The PDK used here is ASAP7 with modified .lib files: the timing, capacitance and power values were changed, while the .lef, .gds and wire RC files are unchanged. All results below are for the modified .lib, and differ from what the original PDK gives.

### config.mk
export PLATFORM = asap7
export DESIGN_NAME = toy_mem_system
export DESIGN_NICKNAME = d
export VERILOG_FILES = /design/src/rtl/toy_mem_pkg.sv /design/src/rtl/toy_ram256.sv /design/src/rtl/toy_mem_system.sv
export SDC_FILE = /design/constraint.sdc
export NUM_CORES = 2
export LEC_CHECK = 0
export BUFFER_PORTS_ARGS = -buffer_cell BUFx4_ASAP7_75t_R
export CORE_AREA = 1 1 56.4 56.6
export CORNER = TC
export CTS_BUF_LIST = BUFx4_ASAP7_75t_R
export DETAILED_ROUTE_END_ITERATION = 10
export DIE_AREA = 0 0 57.4 57.6
export PLACE_DENSITY_LB_ADDON = 0.12
export SYNTH_ARGS = -nofsm -noshare
export SYNTH_HDL_FRONTEND = slang
export SYNTH_SLANG_ARGS = --single-unit
export TC_NLDM_LIB_FILES = /design/modified/asap7sc7p5t_AO_RVT_TT_nldm_211120.lib /design/modified/asap7sc7p5t_INVBUF_RVT_TT_nldm_220122.lib /design/modified/asap7sc7p5t_OA_RVT_TT_nldm_211120.lib /design/modified/asap7sc7p5t_SIMPLE_RVT_TT_nldm_211120.lib /design/modified/asap7sc7p5t_SEQ_RVT_TT_nldm_220123.lib
### constraint.sdc
# times in ps, capacitances in fF
create_clock -name CLK -period 740 [get_ports CLK]
set_input_delay 148 -clock CLK [delete_from_list [all_inputs] [get_ports CLK]]
set_output_delay 148 -clock CLK [all_outputs]
set_load 0.5 [all_outputs]
### src/rtl/toy_mem_pkg.sv
// -----------------------------------------------------------------------------
// toy_mem_pkg
// Shared definitions for the toy processor memory/I-O subsystem:
//   - memory-map constants (top of RAM, output latch, synchronised input)
//   - loader/run state machine encoding
// -----------------------------------------------------------------------------
package toy_mem_pkg;

    localparam logic [7:0] RAM_TOP       = 8'hFD;
    localparam logic [7:0] ADDR_OUT_PORT = 8'hFE;
    localparam logic [7:0] ADDR_IN_PORT  = 8'hFF;

    typedef enum logic [1:0] {
        ST_LOAD,
        ST_RELEASE,
        ST_RUN
    } state_t;

endpackage

### src/rtl/toy_ram256.sv
// -----------------------------------------------------------------------------
// toy_ram256
// Single-port synchronous RAM, 256 x 8, registered read. Contents are not
// reset. rdata only changes on a read, so it holds between reads.
// Ports:
//   clk    in   clock, rising edge
//   we     in   write enable (writes wdata to mem[addr])
//   re     in   read enable (captures mem[addr] into rdata)
//   addr   in   8-bit address shared by read and write
//   wdata  in   8-bit write data
//   rdata  out  8-bit registered read data
// -----------------------------------------------------------------------------
module toy_ram256
    import toy_mem_pkg::*;
(
    input  logic       clk,
    input  logic       we,
    input  logic       re,
    input  logic [7:0] addr,
    input  logic [7:0] wdata,
    output logic [7:0] rdata
);

    logic [7:0] mem [256];

    always_ff @(posedge clk) begin
        if (we) begin
            mem[addr] <= wdata;
        end
        if (re) begin
            rdata <= mem[addr];
        end
    end

endmodule

### src/rtl/toy_mem_system.sv
// -----------------------------------------------------------------------------
// toy_mem_system
// Memory and I/O target for the toy processor bus, plus a program loader.
// After reset the loader fills RAM while the processor is held in reset;
// the beat flagged LD_LAST starts a short release countdown, after which
// the processor runs and its bus accesses are serviced.
// Memory map: 0x00-0xFD RAM, 0xFE output latch (r/w), 0xFF synchronised
// IN_PORT (read-only).
// Ports:
//   CLK, RESET_N      clock (rising edge), asynchronous active-low reset
//   MEM_EN, RORW      bus strobe, 1 = read / 0 = write
//   ADD, D_OUT        bus address and write data
//   D_IN              registered read data, held until the next read
//   LD_VALID/LD_READY loader handshake; LD_ADDR/LD_DATA beat payload
//   LD_LAST           final beat of a load
//   LD_RESTART        re-enter load mode (honoured only while running)
//   LD_COUNT          accepted beats since entering load, saturating at 255
//   IN_PORT           asynchronous external input
//   OUT_PORT          memory-mapped output latch
//   CPU_HOLD          active-high reset to the processor
// -----------------------------------------------------------------------------
module toy_mem_system
    import toy_mem_pkg::*;
#(
    parameter int RELEASE_CYCLES = 2
) (
    input  logic       CLK,
    input  logic       RESET_N,
    input  logic       MEM_EN,
    input  logic       RORW,
    input  logic [7:0] ADD,
    input  logic [7:0] D_OUT,
    output logic [7:0] D_IN,
    input  logic       LD_VALID,
    output logic       LD_READY,
    input  logic [7:0] LD_ADDR,
    input  logic [7:0] LD_DATA,
    input  logic       LD_LAST,
    input  logic       LD_RESTART,
    output logic [7:0] LD_COUNT,
    input  logic [7:0] IN_PORT,
    output logic [7:0] OUT_PORT,
    output logic       CPU_HOLD
);

    localparam int REL_W = (RELEASE_CYCLES < 2) ? 1 : $clog2(RELEASE_CYCLES + 1);

    function automatic logic [7:0] sat_inc(input logic [7:0] v);
        return (v == 8'hFF) ? v : v + 8'd1;
    endfunction

    state_t            state;
    state_t            state_nxt;
    logic [REL_W-1:0]  rel_cnt;
    logic [7:0]        ld_count;
    logic [7:0]        out_port;
    logic [7:0]        in_meta_p1;
    logic [7:0]        in_sync_p2;
    logic              rd_sel_ram;
    logic [7:0]        rd_io;

    logic              ld_accept;
    logic              bus_rd;
    logic              bus_wr;
    logic              ram_we;
    logic              ram_re;
    logic [7:0]        ram_addr;
    logic [7:0]        ram_wdata;
    logic [7:0]        ram_rdata;

    // Loader beats only count in LOAD; bus accesses only in RUN. The two
    // are therefore never active together and can share the RAM port.
    assign ld_accept = LD_VALID && (state == ST_LOAD);
    assign bus_rd    = (state == ST_RUN) && MEM_EN && RORW;
    assign bus_wr    = (state == ST_RUN) && MEM_EN && !RORW;

    assign ram_addr  = (state == ST_LOAD) ? LD_ADDR : ADD;
    assign ram_wdata = (state == ST_LOAD) ? LD_DATA : D_OUT;
    assign ram_we    = ld_accept ? (LD_ADDR <= RAM_TOP) : (bus_wr && (ADD <= RAM_TOP));
    assign ram_re    = bus_rd && (ADD <= RAM_TOP);

    toy_ram256 u_ram (
        .clk   (CLK),
        .we    (ram_we),
        .re    (ram_re),
        .addr  (ram_addr),
        .wdata (ram_wdata),
        .rdata (ram_rdata)
    );

    always_ff @(posedge CLK or negedge RESET_N) begin
        if (!RESET_N) begin
            state <= ST_LOAD;
        end else begin
            state <= state_nxt;
        end
    end

    always_comb begin
        state_nxt = state;
        LD_READY  = 1'b0;
        CPU_HOLD  = 1'b1;
        case (state)
            ST_LOAD: begin
                LD_READY = 1'b1;
                if (ld_accept && LD_LAST) begin
                    state_nxt = ST_RELEASE;
                end
            end
            ST_RELEASE: begin
                // Counter is loaded on the LD_LAST edge and leaves at zero,
                // giving RELEASE_CYCLES+1 edges of hold after that beat.
                if (rel_cnt == '0) begin
                    state_nxt = ST_RUN;
                end
            end
            ST_RUN: begin
                CPU_HOLD = 1'b0;
                if (LD_RESTART) begin
                    state_nxt = ST_LOAD;
                end
            end
            default: begin
                state_nxt = ST_LOAD;
            end
        endcase
    end

    always_ff @(posedge CLK or negedge RESET_N) begin
        if (!RESET_N) begin
            rel_cnt <= '0;
        end else if (ld_accept && LD_LAST) begin
            rel_cnt <= REL_W'(RELEASE_CYCLES);
        end else if ((state == ST_RELEASE) && (rel_cnt != '0)) begin
            rel_cnt <= rel_cnt - 1'b1;
        end
    end

    always_ff @(posedge CLK or negedge RESET_N) begin
        if (!RESET_N) begin
            ld_count <= 8'h00;
        end else if ((state == ST_RUN) && LD_RESTART) begin
            ld_count <= 8'h00;
        end else if (ld_accept) begin
            ld_count <= sat_inc(ld_count);
        end
    end

    always_ff @(posedge CLK or negedge RESET_N) begin
        if (!RESET_N) begin
            out_port <= 8'h00;
        end else if (bus_wr && (ADD == ADDR_OUT_PORT)) begin
            out_port <= D_OUT;
        end
    end

    // ---- stage p1: first synchroniser flop (may go metastable) ----
    // ---- stage p2: second flop, the value visible at ADDR_IN_PORT ----
    always_ff @(posedge CLK or negedge RESET_N) begin
        if (!RESET_N) begin
            in_meta_p1 <= 8'h00;
            in_sync_p2 <= 8'h00;
        end else begin
            in_meta_p1 <= IN_PORT;
            in_sync_p2 <= in_meta_p1;
        end
    end

    // RAM data is registered inside the RAM; I/O reads are captured here.
    // rd_sel_ram remembers which source the last read targeted so D_IN
    // holds across idle cycles and writes, and is zero straight from reset.
    always_ff @(posedge CLK or negedge RESET_N) begin
        if (!RESET_N) begin
            rd_sel_ram <= 1'b0;
            rd_io      <= 8'h00;
        end else if (bus_rd) begin
            rd_sel_ram <= (ADD <= RAM_TOP);
            rd_io      <= (ADD == ADDR_OUT_PORT) ? out_port : in_sync_p2;
        end
    end

    assign D_IN     = rd_sel_ram ? ram_rdata : rd_io;
    assign OUT_PORT = out_port;
    assign LD_COUNT = ld_count;

endmodule

### asap7_excerpts/config.mk
# From asap7/config.mk (excerpt)
# A value set with ?= is a default, which the design's own settings replace.
export DONT_USE_CELLS          = *x1p*_ASAP7* *xp*_ASAP7*
export DONT_USE_CELLS          += SDF* ICG*
export IO_PLACER_H             ?= M4
export IO_PLACER_V             ?= M5
export PLACE_DENSITY ?= 0.60
export MIN_ROUTING_LAYER       ?= M2
export MIN_CLK_ROUTING_LAYER   ?= M4
export MAX_ROUTING_LAYER       ?= M7
### asap7_excerpts/tech.lef
# From asap7/lef/asap7_tech_1x_201209.lef (excerpt)
LAYER M1
  TYPE ROUTING ;
  DIRECTION VERTICAL ;
  PITCH 0.036 ;
  WIDTH 0.018 ;
END M1
LAYER M2
  TYPE ROUTING ;
  DIRECTION HORIZONTAL ;
  WIDTH 0.018 ;
  PITCH 0.045 0.036 ;
END M2
LAYER M3
  TYPE ROUTING ;
  DIRECTION VERTICAL ;
  PITCH 0.036 ;
  WIDTH 0.018 ;
END M3
LAYER M4
  TYPE ROUTING ;
  DIRECTION HORIZONTAL ;
  PITCH 0.048 ;
  WIDTH 0.024 ;
END M4
LAYER M5
  TYPE ROUTING ;
  DIRECTION VERTICAL ;
  PITCH 0.048 ;
  WIDTH 0.024 ;
END M5
LAYER M6
  TYPE ROUTING ;
  DIRECTION HORIZONTAL ;
  PITCH 0.064 ;
  WIDTH 0.032 ;
END M6
LAYER M7
  TYPE ROUTING ;
  DIRECTION VERTICAL ;
  PITCH 0.064 ;
  WIDTH 0.032 ;
  TYPE ROUTING ;
  DIRECTION VERTICAL ;
END M7
# From asap7/lef/asap7sc7p5t_28_R_1x_220121a.lef (excerpt)
SITE asap7sc7p5t
  CLASS CORE ;
  SIZE 0.054 BY 0.270 ;
END asap7sc7p5t
### asap7_excerpts/setRC.tcl
# From asap7/setRC.tcl (excerpt)
# kohm/um and fF/um, for estimates until the routed wires are extracted.
set_layer_rc -layer M2 -resistance 4.62311E-02 -capacitance 1.84542E-01
set_layer_rc -layer M3 -resistance 3.63251E-02 -capacitance 1.53955E-01
set_layer_rc -layer M4 -resistance 2.03083E-02 -capacitance 1.89434E-01
set_layer_rc -layer M5 -resistance 1.93005E-02 -capacitance 1.71593E-01
set_layer_rc -layer M6 -resistance 1.18619E-02 -capacitance 1.76146E-01
set_layer_rc -layer M7 -resistance 1.25311E-02 -capacitance 1.47030E-01
set_wire_rc -signal -resistance 3.23151E-02 -capacitance 1.73323E-01
set_wire_rc -clock -resistance 5.13971E-02 -capacitance 1.44549E-01
### asap7_excerpts/modified/cells.lib
/* modified .lib: these are not the original PDK's values */
/* Excerpt of the modified library that the flow read. Cells: for some kinds of gate, the type with
   the most instances after synthesis. Some cells of the worst setup path after layout are included.
   Delay tables are given for some arcs of that path, cut to the rows and columns near its slews and
   loads. Of an arc's conditions, only those that set its delay on the path are kept. The other
   tables are samples, cut to their first index points. Units and nominal conditions, the same in
   each file, are given once. Other cells, attributes and tables are omitted. */
/* /design/modified/asap7sc7p5t_AO_RVT_TT_nldm_211120.lib (modified) */
library (asap7sc7p5t_AO_RVT_TT_nldm_211120) {
  delay_model : table_lookup;
  capacitive_load_unit (1,ff);
  leakage_power_unit : "1pW";
  time_unit : "1ps";
  voltage_unit : "1V";
  nom_voltage : 0.7;
  lu_table_template (delay_template_7x7_x1) {
    variable_1 : input_net_transition;
    variable_2 : total_output_net_capacitance;
  }
  cell (AO21x1_ASAP7_75t_R) {
    area : 0.08748;
    leakage_power () {
      value : 103.133;
    }
    pin (Y) {
      direction : output;
      function : "(A1 * A2) + (B)";
      max_capacitance : 46.08;
    }
    pin (A1) {
      direction : input;
      capacitance : 0.572706;
      rise_capacitance : 0.572706;
      fall_capacitance : 0.563903;
    }
    pin (A2) {
      direction : input;
      capacitance : 0.587121;
      rise_capacitance : 0.587121;
      fall_capacitance : 0.586698;
    }
    pin (B) {
      direction : input;
      capacitance : 0.587859;
      rise_capacitance : 0.581445;
      fall_capacitance : 0.587859;
    }
  }
  cell (AO221x1_ASAP7_75t_R) {
    area : 0.1458;
    pin (Y) {
      direction : output;
      function : "(A1 * A2) + (B1 * B2) + (C)";
      max_capacitance : 46.08;
      timing () {
        related_pin : "A2";
        timing_sense : positive_unate;
        timing_type : combinational;
        when : "(A1 * !B1 * !B2 * !C)";
        cell_rise (delay_template_7x7_x1) {
          index_1 ("20, 40, 80");
          index_2 ("0.72, 1.44");
          values ( \
            "23.3257, 26.2481", \
            "26.9234, 29.8306", \
            "32.6174, 35.6126" \
          );
        }
      }
    }
    pin (A1) {
      direction : input;
      capacitance : 0.486067;
      rise_capacitance : 0.478869;
      fall_capacitance : 0.486067;
    }
    pin (A2) {
      direction : input;
      capacitance : 0.450734;
      rise_capacitance : 0.448454;
      fall_capacitance : 0.450734;
    }
    pin (B1) {
      direction : input;
      capacitance : 0.533371;
      rise_capacitance : 0.533174;
      fall_capacitance : 0.533371;
    }
    pin (B2) {
      direction : input;
      capacitance : 0.499503;
      rise_capacitance : 0.499503;
      fall_capacitance : 0.493787;
    }
    pin (C) {
      direction : input;
      capacitance : 0.496108;
      rise_capacitance : 0.48951;
      fall_capacitance : 0.496108;
    }
  }
}
/* /design/modified/asap7sc7p5t_INVBUF_RVT_TT_nldm_220122.lib (modified) */
library (asap7sc7p5t_INVBUF_RVT_TT_nldm_211120) {
  lu_table_template (delay_template_7x7_x1) {
    variable_1 : input_net_transition;
    variable_2 : total_output_net_capacitance;
  }
  cell (BUFx2_ASAP7_75t_R) {
    area : 0.0729;
    leakage_power () {
      value : 106.412;
    }
    pin (Y) {
      direction : output;
      function : "A";
      max_capacitance : 92.16;
    }
    pin (A) {
      direction : input;
      capacitance : 0.635792;
      rise_capacitance : 0.635792;
      fall_capacitance : 0.635734;
    }
  }
  cell (BUFx3_ASAP7_75t_R) {
    area : 0.08748;
    pin (Y) {
      direction : output;
      function : "A";
      max_capacitance : 92.16;
      timing () {
        related_pin : "A";
        timing_sense : positive_unate;
        timing_type : combinational;
        cell_fall (delay_template_7x7_x1) {
          index_1 ("40, 80, 160");
          index_2 ("5.76, 11.52");
          values ( \
            "34.0737, 40.7041", \
            "42.9592, 49.8164", \
            "55.2403, 62.3624" \
          );
        }
      }
    }
    pin (A) {
      direction : input;
      capacitance : 0.749212;
      rise_capacitance : 0.749212;
      fall_capacitance : 0.749184;
    }
  }
  cell (INVx1_ASAP7_75t_R) {
    area : 0.04374;
    leakage_power () {
      value : 43.485;
    }
    pin (Y) {
      direction : output;
      function : "!A";
      max_capacitance : 46.08;
    }
    pin (A) {
      direction : input;
      capacitance : 0.681921;
      rise_capacitance : 0.681921;
      fall_capacitance : 0.681612;
    }
  }
  cell (INVx3_ASAP7_75t_R) {
    area : 0.0729;
    pin (Y) {
      direction : output;
      function : "!A";
      max_capacitance : 92.16;
      timing () {
        related_pin : "A";
        timing_sense : negative_unate;
        timing_type : combinational;
        cell_fall (delay_template_7x7_x1) {
          index_1 ("40, 80, 160, 320");
          index_2 ("1.44, 2.88, 5.76");
          values ( \
            "9.26636, 12.3438, 16.9916", \
            "11.9659, 16.2561, 22.7213", \
            "15.3452, 21.1887, 30.1179", \
            "19.0701, 27.0477, 39.3644" \
          );
        }
      }
    }
    pin (A) {
      direction : input;
      capacitance : 1.94355;
      rise_capacitance : 1.94231;
      fall_capacitance : 1.94355;
    }
  }
}
/* /design/modified/asap7sc7p5t_OA_RVT_TT_nldm_211120.lib (modified) */
library (asap7sc7p5t_OA_RVT_TT_nldm_211120) {
  lu_table_template (delay_template_7x7_x1) {
    variable_1 : input_net_transition;
    variable_2 : total_output_net_capacitance;
  }
  power_lut_template (power_template_7x7_x1) {
    variable_1 : input_transition_time;
    variable_2 : total_output_net_capacitance;
  }
  cell (OA21x2_ASAP7_75t_R) {
    area : 0.10206;
    leakage_power () {
      value : 206.274;
    }
    pin (Y) {
      direction : output;
      function : "(A1 * B) + (A2 * B)";
      max_capacitance : 92.16;
      internal_power () {
        related_pin : "B";
        when : "(!A1 * A2)";
        rise_power (power_template_7x7_x1) {
          index_1 ("5, 10, 20");
          index_2 ("1.44, 2.88");
          values ( \
            "0.109844, 0.115153", \
            "0.107503, 0.112651", \
            "0.104856, 0.10724" \
          );
        }
      }
    }
    pin (A1) {
      direction : input;
      capacitance : 0.54359;
      rise_capacitance : 0.536202;
      fall_capacitance : 0.54359;
    }
    pin (A2) {
      direction : input;
      capacitance : 0.573193;
      rise_capacitance : 0.572246;
      fall_capacitance : 0.573193;
    }
    pin (B) {
      direction : input;
      capacitance : 0.561201;
      rise_capacitance : 0.561201;
      fall_capacitance : 0.553809;
    }
  }
  cell (OA22x2_ASAP7_75t_R) {
    area : 0.1458;
    pin (Y) {
      direction : output;
      function : "(A1 * B1) + (A1 * B2) + (A2 * B1) + (A2 * B2)";
      max_capacitance : 92.16;
      timing () {
        related_pin : "A2";
        timing_sense : positive_unate;
        timing_type : combinational;
        when : "(!A1 * B1 * !B2)";
        cell_fall (delay_template_7x7_x1) {
          index_1 ("20, 40");
          index_2 ("1.44, 2.88, 5.76");
          values ( \
            "23.3797, 26.2894, 31.0614", \
            "28.2292, 31.1646, 35.9387" \
          );
        }
      }
    }
    pin (A1) {
      direction : input;
      capacitance : 0.53629;
      rise_capacitance : 0.529765;
      fall_capacitance : 0.53629;
    }
    pin (A2) {
      direction : input;
      capacitance : 0.574146;
      rise_capacitance : 0.574146;
      fall_capacitance : 0.573571;
    }
    pin (B1) {
      direction : input;
      capacitance : 0.490149;
      rise_capacitance : 0.490071;
      fall_capacitance : 0.490149;
    }
    pin (B2) {
      direction : input;
      capacitance : 0.543566;
      rise_capacitance : 0.543566;
      fall_capacitance : 0.536904;
    }
  }
}
/* /design/modified/asap7sc7p5t_SIMPLE_RVT_TT_nldm_211120.lib (modified) */
library (asap7sc7p5t_SIMPLE_RVT_TT_nldm_211120) {
  lu_table_template (delay_template_7x7_x1) {
    variable_1 : input_net_transition;
    variable_2 : total_output_net_capacitance;
  }
  power_lut_template (power_template_7x7_x1) {
    variable_1 : input_transition_time;
    variable_2 : total_output_net_capacitance;
  }
  cell (AND2x4_ASAP7_75t_R) {
    area : 0.1458;
    pin (Y) {
      direction : output;
      function : "(A * B)";
      max_capacitance : 184.32;
      timing () {
        related_pin : "B";
        timing_sense : positive_unate;
        timing_type : combinational;
        cell_fall (delay_template_7x7_x1) {
          index_1 ("20, 40, 80, 160");
          index_2 ("23.04, 46.08, 92.16");
          values ( \
            "33.9839, 49.572, 80.3793", \
            "39.4273, 54.8858, 85.6818", \
            "47.155, 62.6468, 93.4792", \
            "58.0872, 73.6753, 104.597" \
          );
        }
      }
    }
    pin (A) {
      direction : input;
      capacitance : 1.18647;
      rise_capacitance : 1.18647;
      fall_capacitance : 1.16016;
    }
    pin (B) {
      direction : input;
      capacitance : 1.14424;
      rise_capacitance : 1.14312;
      fall_capacitance : 1.14424;
    }
  }
  cell (AND5x1_ASAP7_75t_R) {
    area : 0.11664;
    leakage_power () {
      value : 91.3076;
    }
    pin (Y) {
      direction : output;
      function : "(A * B * C * D * E)";
      max_capacitance : 368.64;
    }
    pin (A) {
      direction : input;
      capacitance : 0.597927;
      rise_capacitance : 0.59571;
      fall_capacitance : 0.597927;
    }
    pin (B) {
      direction : input;
      capacitance : 0.542488;
      rise_capacitance : 0.542488;
      fall_capacitance : 0.530097;
    }
    pin (C) {
      direction : input;
      capacitance : 0.541411;
      rise_capacitance : 0.541411;
      fall_capacitance : 0.527668;
    }
    pin (D) {
      direction : input;
      capacitance : 0.543081;
      rise_capacitance : 0.543081;
      fall_capacitance : 0.52811;
    }
    pin (E) {
      direction : input;
      capacitance : 0.585828;
      rise_capacitance : 0.585828;
      fall_capacitance : 0.569693;
    }
  }
  cell (NAND2x1_ASAP7_75t_R) {
    area : 0.08748;
    leakage_power () {
      value : 83.9367;
    }
    pin (Y) {
      direction : output;
      function : "(!A) + (!B)";
      max_capacitance : 46.08;
      internal_power () {
        related_pin : "B";
        rise_power (power_template_7x7_x1) {
          index_1 ("5, 10, 20");
          index_2 ("0.72, 1.44");
          values ( \
            "0.180322, 0.187495", \
            "0.173228, 0.178848", \
            "0.166211, 0.170487" \
          );
        }
      }
    }
    pin (A) {
      direction : input;
      capacitance : 0.990183;
      rise_capacitance : 0.990183;
      fall_capacitance : 0.953971;
    }
    pin (B) {
      direction : input;
      capacitance : 0.990331;
      rise_capacitance : 0.988843;
      fall_capacitance : 0.990331;
    }
  }
  cell (NAND2x2_ASAP7_75t_R) {
    area : 0.1458;
    pin (Y) {
      direction : output;
      function : "(!A) + (!B)";
      max_capacitance : 92.16;
      timing () {
        related_pin : "A";
        timing_sense : negative_unate;
        timing_type : combinational;
        cell_rise (delay_template_7x7_x1) {
          index_1 ("80, 160");
          index_2 ("11.52, 23.04, 46.08");
          values ( \
            "50.7361, 71.1026, 110.483", \
            "70.0613, 96.4787, 137.144" \
          );
        }
      }
    }
    pin (A) {
      direction : input;
      capacitance : 1.92205;
      rise_capacitance : 1.92205;
      fall_capacitance : 1.84754;
    }
    pin (B) {
      direction : input;
      capacitance : 2.03952;
      rise_capacitance : 2.03814;
      fall_capacitance : 2.03952;
    }
  }
  cell (NOR2x1_ASAP7_75t_R) {
    area : 0.08748;
    leakage_power () {
      value : 64.8296;
    }
    pin (Y) {
      direction : output;
      function : "(!A * !B)";
      max_capacitance : 46.08;
      timing () {
        related_pin : "A";
        timing_sense : negative_unate;
        timing_type : combinational;
        cell_rise (delay_template_7x7_x1) {
          index_1 ("5, 10, 20");
          index_2 ("0.72, 1.44, 2.88");
          values ( \
            "6.17244, 8.03836, 11.7142", \
            "7.17242, 9.05307, 12.7481", \
            "8.76012, 10.8528, 14.5676" \
          );
        }
      }
    }
    pin (A) {
      direction : input;
      capacitance : 1.17159;
      rise_capacitance : 1.12758;
      fall_capacitance : 1.17159;
    }
    pin (B) {
      direction : input;
      capacitance : 1.1901;
      rise_capacitance : 1.1901;
      fall_capacitance : 1.18721;
    }
  }
  cell (OR2x2_ASAP7_75t_R) {
    area : 0.08748;
    leakage_power () {
      value : 120.149;
    }
    pin (Y) {
      direction : output;
      function : "(A) + (B)";
      max_capacitance : 92.16;
    }
    pin (A) {
      direction : input;
      capacitance : 0.511784;
      rise_capacitance : 0.500413;
      fall_capacitance : 0.511784;
    }
    pin (B) {
      direction : input;
      capacitance : 0.525972;
      rise_capacitance : 0.525972;
      fall_capacitance : 0.524755;
    }
  }
  cell (OR3x1_ASAP7_75t_R) {
    area : 0.08748;
    pin (Y) {
      direction : output;
      function : "(A) + (B) + (C)";
      max_capacitance : 46.08;
      timing () {
        related_pin : "C";
        timing_sense : positive_unate;
        timing_type : combinational;
        cell_fall (delay_template_7x7_x1) {
          index_1 ("20, 40, 80");
          index_2 ("5.76, 11.52, 23.04");
          values ( \
            "42.31, 58.1921, 89.2748", \
            "45.4103, 61.3253, 92.3914", \
            "50.2411, 66.2456, 97.3632" \
          );
        }
      }
    }
    pin (A) {
      direction : input;
      capacitance : 0.597424;
      rise_capacitance : 0.597424;
      fall_capacitance : 0.595306;
    }
    pin (B) {
      direction : input;
      capacitance : 0.558593;
      rise_capacitance : 0.54716;
      fall_capacitance : 0.558593;
    }
    pin (C) {
      direction : input;
      capacitance : 0.558881;
      rise_capacitance : 0.546383;
      fall_capacitance : 0.558881;
    }
  }
  cell (TIEHIx1_ASAP7_75t_R) {
    area : 0.04374;
    leakage_power () {
      value : 0.47349;
    }
    pin (H) {
      direction : output;
      function : "1";
    }
  }
  cell (XNOR2x2_ASAP7_75t_R) {
    area : 0.16038;
    leakage_power () {
      value : 257.825;
    }
    pin (Y) {
      direction : output;
      function : "(A * B) + (!A * !B)";
      max_capacitance : 92.16;
      timing () {
        related_pin : "A";
        timing_sense : positive_unate;
        timing_type : combinational;
        when : "B";
        cell_rise (delay_template_7x7_x1) {
          index_1 ("5, 10, 20");
          index_2 ("1.44, 2.88");
          values ( \
            "18.9925, 22.1977", \
            "19.9939, 23.1987", \
            "21.9437, 25.1379" \
          );
        }
      }
    }
    pin (A) {
      direction : input;
      capacitance : 0.972655;
      rise_capacitance : 0.968393;
      fall_capacitance : 0.972655;
    }
    pin (B) {
      direction : input;
      capacitance : 0.940348;
      rise_capacitance : 0.940348;
      fall_capacitance : 0.83577;
    }
  }
}
/* /design/modified/asap7sc7p5t_SEQ_RVT_TT_nldm_220123.lib (modified) */
library (asap7sc7p5t_SEQ_RVT_TT_nldm_220123) {
  lu_table_template (delay_template_7x7) {
    variable_1 : input_net_transition;
    variable_2 : total_output_net_capacitance;
  }
  power_lut_template (passive_power_template_7x1) {
    variable_1 : input_transition_time;
  }
  cell (DFFASRHQNx1_ASAP7_75t_R) {
    area : 0.37908;
    pin (QN) {
      direction : output;
      function : "IQN";
      max_capacitance : 46.08;
      timing () {
        related_pin : "CLK";
        timing_sense : non_unate;
        timing_type : rising_edge;
        cell_fall (delay_template_7x7) {
          index_1 ("20, 40");
          index_2 ("5.76, 11.52, 23.04");
          values ( \
            "61.7311, 77.2985, 105.216", \
            "65.8148, 81.3931, 109.289" \
          );
        }
      }
    }
    pin (CLK) {
      direction : input;
      capacitance : 0.55085;
      rise_capacitance : 0.55085;
      fall_capacitance : 0.548704;
    }
    pin (D) {
      direction : input;
      capacitance : 0.668398;
      rise_capacitance : 0.668398;
      fall_capacitance : 0.664918;
    }
    pin (RESETN) {
      direction : input;
      capacitance : 0.88035;
      rise_capacitance : 0.88035;
      fall_capacitance : 0.877416;
    }
    pin (SETN) {
      direction : input;
      capacitance : 1.28455;
      rise_capacitance : 1.28192;
      fall_capacitance : 1.28455;
    }
    ff (IQN,IQNN) {
      clear : "!SETN";
      clocked_on : "CLK";
      next_state : "!D";
      preset : "!RESETN";
    }
  }
  cell (DFFHQNx1_ASAP7_75t_R) {
    area : 0.2916;
    leakage_power () {
      value : 266.495;
    }
    pin (QN) {
      direction : output;
      function : "IQN";
      max_capacitance : 46.08;
    }
    pin (CLK) {
      direction : input;
      capacitance : 0.564936;
      rise_capacitance : 0.564616;
      fall_capacitance : 0.564936;
      internal_power () {
        when : "(!D * !QN)";
        fall_power (passive_power_template_7x1) {
          index_1 ("5, 10");
          values ( \
            "0.487761, 0.484844" \
          );
        }
      }
    }
    pin (D) {
      direction : input;
      capacitance : 0.664998;
      rise_capacitance : 0.664998;
      fall_capacitance : 0.66129;
    }
    ff (IQN,IQNN) {
      clocked_on : "CLK";
      next_state : "!D";
    }
  }
}
(results with the modified .lib)
### The excerpt's cells in the synthesized netlist

Instances and area
* NAND2x1: number 2224, area 194.556 sq um
* OA21x2: number 2141, area 218.510 sq um
* DFFHQNx1: number 2040, area 594.864 sq um
* BUFx2: number 641, area 46.729 sq um
* AO21x1: number 615, area 53.800 sq um
* OA22x2: number 449, area 65.464 sq um
* OR2x2: number 365, area 31.930 sq um
* BUFx3: number 190, area 16.621 sq um
* AND5x1: number 129, area 15.047 sq um
* NAND2x2: number 101, area 14.726 sq um
* OR3x1: number 83, area 7.261 sq um
* INVx1: number 54, area 2.362 sq um
* DFFASRHQNx1: number 45, area 17.059 sq um
* AND2x4: number 23, area 3.353 sq um
* NOR2x1: number 18, area 1.575 sq um
* AO221x1: number 6, area 0.875 sq um
* XNOR2x2: number 2, area 0.321 sq um
* INVx3: number 1, area 0.073 sq um
* TIEHIx1: number 1, area 0.044 sq um
* other types (23): number 605, area 86.795 sq um
* all cells: number 9733, area 1371.963 sq um

### Worst setup path after layout, arc by arc

Loads are pin plus wire capacitance. Wire resistance can move a delay away from a plain table lookup.

* path type: reg2reg
* launch clock arrival: 161.9 ps

Arcs
* DFFASRHQNx1: timing arc CLK->QN, edge in and out rise->fall, wire delay to the input 0.0 ps, input transition 21.9 ps, fanout 22, load capacitance 18.98 fF, arc delay 93.6 ps
* NAND2x2: timing arc A->Y, edge in and out fall->rise, wire delay to the input 1.6 ps, input transition 109.4 ps, fanout 22, load capacitance 18.21 fF, arc delay 69.2 ps
* INVx3: timing arc A->Y, edge in and out rise->fall, wire delay to the input 2.1 ps, input transition 95.6 ps, fanout 5, load capacitance 4.08 fF, arc delay 19.9 ps
* OR3x1: timing arc C->Y, edge in and out fall->fall, wire delay to the input 0.1 ps, input transition 24.9 ps, fanout 6, load capacitance 6.81 fF, arc delay 45.0 ps
* AND2x4: timing arc B->Y, edge in and out fall->fall, wire delay to the input 1.8 ps, input transition 46.2 ps, fanout 54, load capacitance 81.45 fF, arc delay 49.5 ps
* BUFx10: timing arc A->Y, edge in and out fall->fall, wire delay to the input 55.2 ps, input transition 210.9 ps, fanout 25, load capacitance 28.13 fF, arc delay 69.1 ps
* BUFx3: timing arc A->Y, edge in and out fall->fall, wire delay to the input 29.0 ps, input transition 97.6 ps, fanout 7, load capacitance 6.62 fF, arc delay 46.0 ps
* OA22x2: timing arc A2->Y, edge in and out fall->fall, wire delay to the input 1.4 ps, input transition 23.7 ps, fanout 1, load capacitance 0.65 fF, arc delay 22.7 ps
* AO21x1: timing arc A1->Y, edge in and out fall->fall, wire delay to the input 0.0 ps, input transition 10.9 ps, fanout 1, load capacitance 2.33 fF, arc delay 21.6 ps
* AND3x1: timing arc A->Y, edge in and out fall->fall, wire delay to the input 0.8 ps, input transition 20.6 ps, fanout 1, load capacitance 2.46 fF, arc delay 20.3 ps
* OAI22x1: timing arc B1->Y, edge in and out fall->rise, wire delay to the input 0.9 ps, input transition 17.3 ps, fanout 1, load capacitance 3.40 fF, arc delay 20.4 ps
* AO221x1: timing arc A2->Y, edge in and out rise->rise, wire delay to the input 1.2 ps, input transition 56.2 ps, fanout 1, load capacitance 1.16 fF, arc delay 31.0 ps
* OA31x2: timing arc A1->Y, edge in and out rise->rise, wire delay to the input 0.1 ps, input transition 14.2 ps, fanout 1, load capacitance 0.74 fF, arc delay 22.8 ps

* arrival: 787.3 ps
* required time: 888.5 ps
* slack: 101.2 ps

(results with the modified .lib)
==> qor.yml <==
worst_hold_path:
  min_path_type: "input port to async pin"
critical_path:
  critPathTopFamily: "simple AND/OR/NAND/NOR gates"
  cpPeakStageDelay_ps: 94
  critical_path.slowest_cell: "DFFASRHQNx1"
  required_ps: 889
  crit_chain: "NAND2x2 > INVx3 > OR3x1 > AND2x4 > BUFx10 > BUFx3 > OA22x2 > AO21x1 > AND3x1 > OAI22x1 > AO221x1 > OA31x2"
  crit_buf_inv: 3
  worst_setup_path_end_kind: "flop"
  path_class: "flop to flop"
  critical_path_arrival_ps: 787
  worst-path-max-fanout: 54
  critPathLaunchType: "flop"
routing:
  drtAntennaViolNets: 0
  wl_m4_mm: 3.13
  wl_per_cell_um: 3.61
  num_vias: 92900
  wl_m3_mm: 18.1
  routed_via_density: 9.00
  dr.pass1.iters: 4
  drt_iter0_markers: 1625
  drt-total-wl_mm: 37.2
  drc: 0
  m2_length_mm: 15.1
synth:
  synth.cell_area_um2: 1370
  ys_seq_area_share_pct: 44.6
  netlist.area_leader.share_pct: 43.4
  synth-simple-area-share_pct: 20.8
  async_flop_share_pct: 2.16
  yosysWarnings: 3
  ys_ff_latch: 2085
  synth_fa_ha_area_share_pct: 0
  synth_compound_area_share_pct: 29.3
  ys_top_cells_by_area: "DFFHQNx1, OA21x2, NAND2x1"
  synth_comb_area_leader: "compound AO/OA/AOI/OAI gates"
  synth-main-ff-cell: "DFFHQNx1"
  ys_types: 42
  synth_xor_xnor_area_share_pct: 0.0234
  yosys.area.top_type: "DFFHQNx1"
  avgSynthCellArea_um2: 0.141
  synth_cells: 9733
sta:
  rsz0062_at_grt: "false"
  period_share_pct: 86.3
  tightest_slew_ps: 299
  fin_ws_ps: 101
  period_minus_slack_ps: 639
  fin_skew_ps: 13.3
  finalSetupViolations: 0
  fin_setup_tns_ps: 0
  slew_viol_final: 0
  hold_viol_final: 0
  slew_headroom_pct: 6.65
  fmax_mhz: 1570
die:
  fp-row-count: 205
  core_area_um2: 3060
  dieHeight_um: 57.6
  pin_count: 73
  start_util_pct: 44.8
  dieArea_um2: 3310
  die_w_um: 57.4
finish:
  final_layout_size_suffix_gt1_share_pct: 41.5
  final_nets: 9546
  fill_cells: 14700
  multi_input_area_um2: 688
  synthToLayoutAreaGrowth_pct: 2.26
  register_area_um2: 612
  antenna_cells: 0
clock_tree:
  cts_sinks: 2085
  cts_buffers: 355
  post_cts_resized: 0
  cts_setup_buffers: 0
  htree_num_levels: 5
  clock_latency_ps: 162
  tritoncts: "built"
  clock-root-buffer: "BUFx4"
  ctsHoldBuffers: 26
  cts.path.max_buffers: 4
  path_clk_slew_ps: 22
grt:
  grt_pass1_vias: 80000
  grt_pass1_wl_mm: 52.6
  grt.overflow.total: 0
  track_usage_pct: 13.0
  grt_max_degree: 105
power_and_ir_drop:
  p_leak_nw: 1450
  p_comb_share_pct: 39.4
  p_seq_share_pct: 39.7
  peakVddDrop_uv: 3780
  internal_power_w: 0.00713
  sw_frac_of_total_pct: 40.5
  p_per_area_nw_per_um2: 8540
  p_sw_w: 0.00485
  pwr-share-clk_pct: 20.9
  p_total_w: 0.0120
placed_design:
  port_buffers: 72
  place.gp.congestion: 0.576
  dp_hpwl_mm: 21.9
  pre_cts_slack_ps: 142
run_status:
  outcome: "finished, final reports clean"
run:
  max-cap-violations: 0
synthesized netlist by cell type (2+ instances only):
master	number
AND2x2	16
AND2x4	23
AND3x1	48
AND4x1	84
AND5x1	129
AO21x1	615
AO221x1	6
AO31x2	49
AO32x1	2
AOI211x1	16
AOI21x1	10
AOI22x1	2
BUFx12f	2
BUFx2	641
BUFx3	190
BUFx4f	12
BUFx6f	28
DFFASRHQNx1	45
DFFHQNx1	2040
INVx1	54
NAND2x1	2224
NAND2x2	101
NAND3x1	2
NOR2x1	18
NOR2x2	6
OA211x2	19
OA21x2	2141
OA222x2	11
OA22x2	449
OA31x2	38
OAI21x1	3
OAI22x1	236
OR2x2	365
OR3x1	83
OR4x1	17
XNOR2x2	2
layout by cell type, fill, tap and decap left out, types with 54 or more instances in the layout:
cell / synthesis / routed
OR3x1: 83 / 83
AND5x1: 129 / 129
INVx1: 54 / 54
OA21x2: 2141 / 2141
OR2x2: 365 / 365
AND4x1: 84 / 84
OAI22x1: 236 / 236
BUFx3: 190 / 85
NAND2x1: 2224 / 2224
OA22x2: 449 / 449
DFFHQNx1: 2040 / 2040
BUFx4: 0 / 570
NAND2x2: 101 / 101
AO21x1: 615 / 605
metrics by stage:
step                std cells  hold WS (ps)  utilization [%]  area [µm²]
floorplan                9777          34.2                -        1370
global placement         9733          34.3             43.9        1350
detailed placement       9733          34.8             43.9        1350
CTS                     10300          4.47             45.8        1400
global route            10300          3.23             45.8        1400
finish                  10300          27.1             45.8        1400
power by group through the flow:
stage / Combinational (W) / Sequential [W] / Clock (W)
floorplan: 0.00382 / 0.00480 / 0
global placement: 0.00466 / 0.00486 / 0
detailed placement: 0.00467 / 0.00487 / 0
CTS: 0.00469 / 0.00476 / 0.00252
global route: 0.00491 / 0.00480 / 0.00264
finish: 0.00472 / 0.00476 / 0.00250
cell type report:
cell class / instances / share of cell area [%]
clock buffers: 498 / 3.62
clock inverters: 60 / 0.284
inverters: 55 / 0.174
multi-input cells: 6718 / 49.1
flip-flops and latches: 2085 / 43.6
well taps: 617 / 1.28
tie cells: 45 / 0.140
repair buffers: 239 / 1.83
final timing paths:
kind                       cells after the start               startpoint  slack (ps)                  endpoint
min in group CLK                               4                  LD_LAST          28      state[0]$_DFFE_PN0P_
max in group asynchronous                      2                  RESET_N         664   LD_COUNT[3]$_DFFE_PN0P_
max reg2reg                                   12     state[1]$_DFFE_PN0P_         101  u_ram.rdata[5]$_DFFE_PP_
max                                           12     state[1]$_DFFE_PN0P_         101  u_ram.rdata[5]$_DFFE_PP_
min reg2reg                                    1  in_meta_p1[2]$_DFF_PN0_          29   in_sync_p2[2]$_DFF_PN0_
min                                            2                  RESET_N          27   in_meta_p1[0]$_DFF_PN0_
flip-flops by register name (all words and copies together) (netlist names):
register	flops
u_ram.mem	2032
rd_sel_ram	1
u_ram.rdata	8
state	2
rel_cnt	2
in_meta_p1	8
OUT_PORT	8
rd_io	8
in_sync_p2	8
LD_COUNT	8
worst register-to-register path, stage delays in order, from the launching register on:
cell         delay [ps]
DFFASRHQNx1          94
NAND2x2              71
INVx3                22
OR3x1                45
AND2x4               51
BUFx10              124
BUFx3                75
OA22x2               24
AO21x1               22
AND3x1               21
OAI22x1              21
AO221x1              32
OA31x2               23
per-layer routing:
layer	up-vias	GRT usage, %	part of all wire [%]
M4	702	2.67	8.4
M2	53900	31.6	41
M3	5156	26.6	49
M5	2	2.18	2.3
M1	33100	-	-
M6	0	0	0
M7	-	0	0
logic make-up after synthesis:
kind of cell	count (synthesis)
compound gates	3599
simple gates	3117
flops	2085
buf+inv	929
xor+xnor	2
other cells	1
Note: power is estimated with default switching activity, not from simulation.
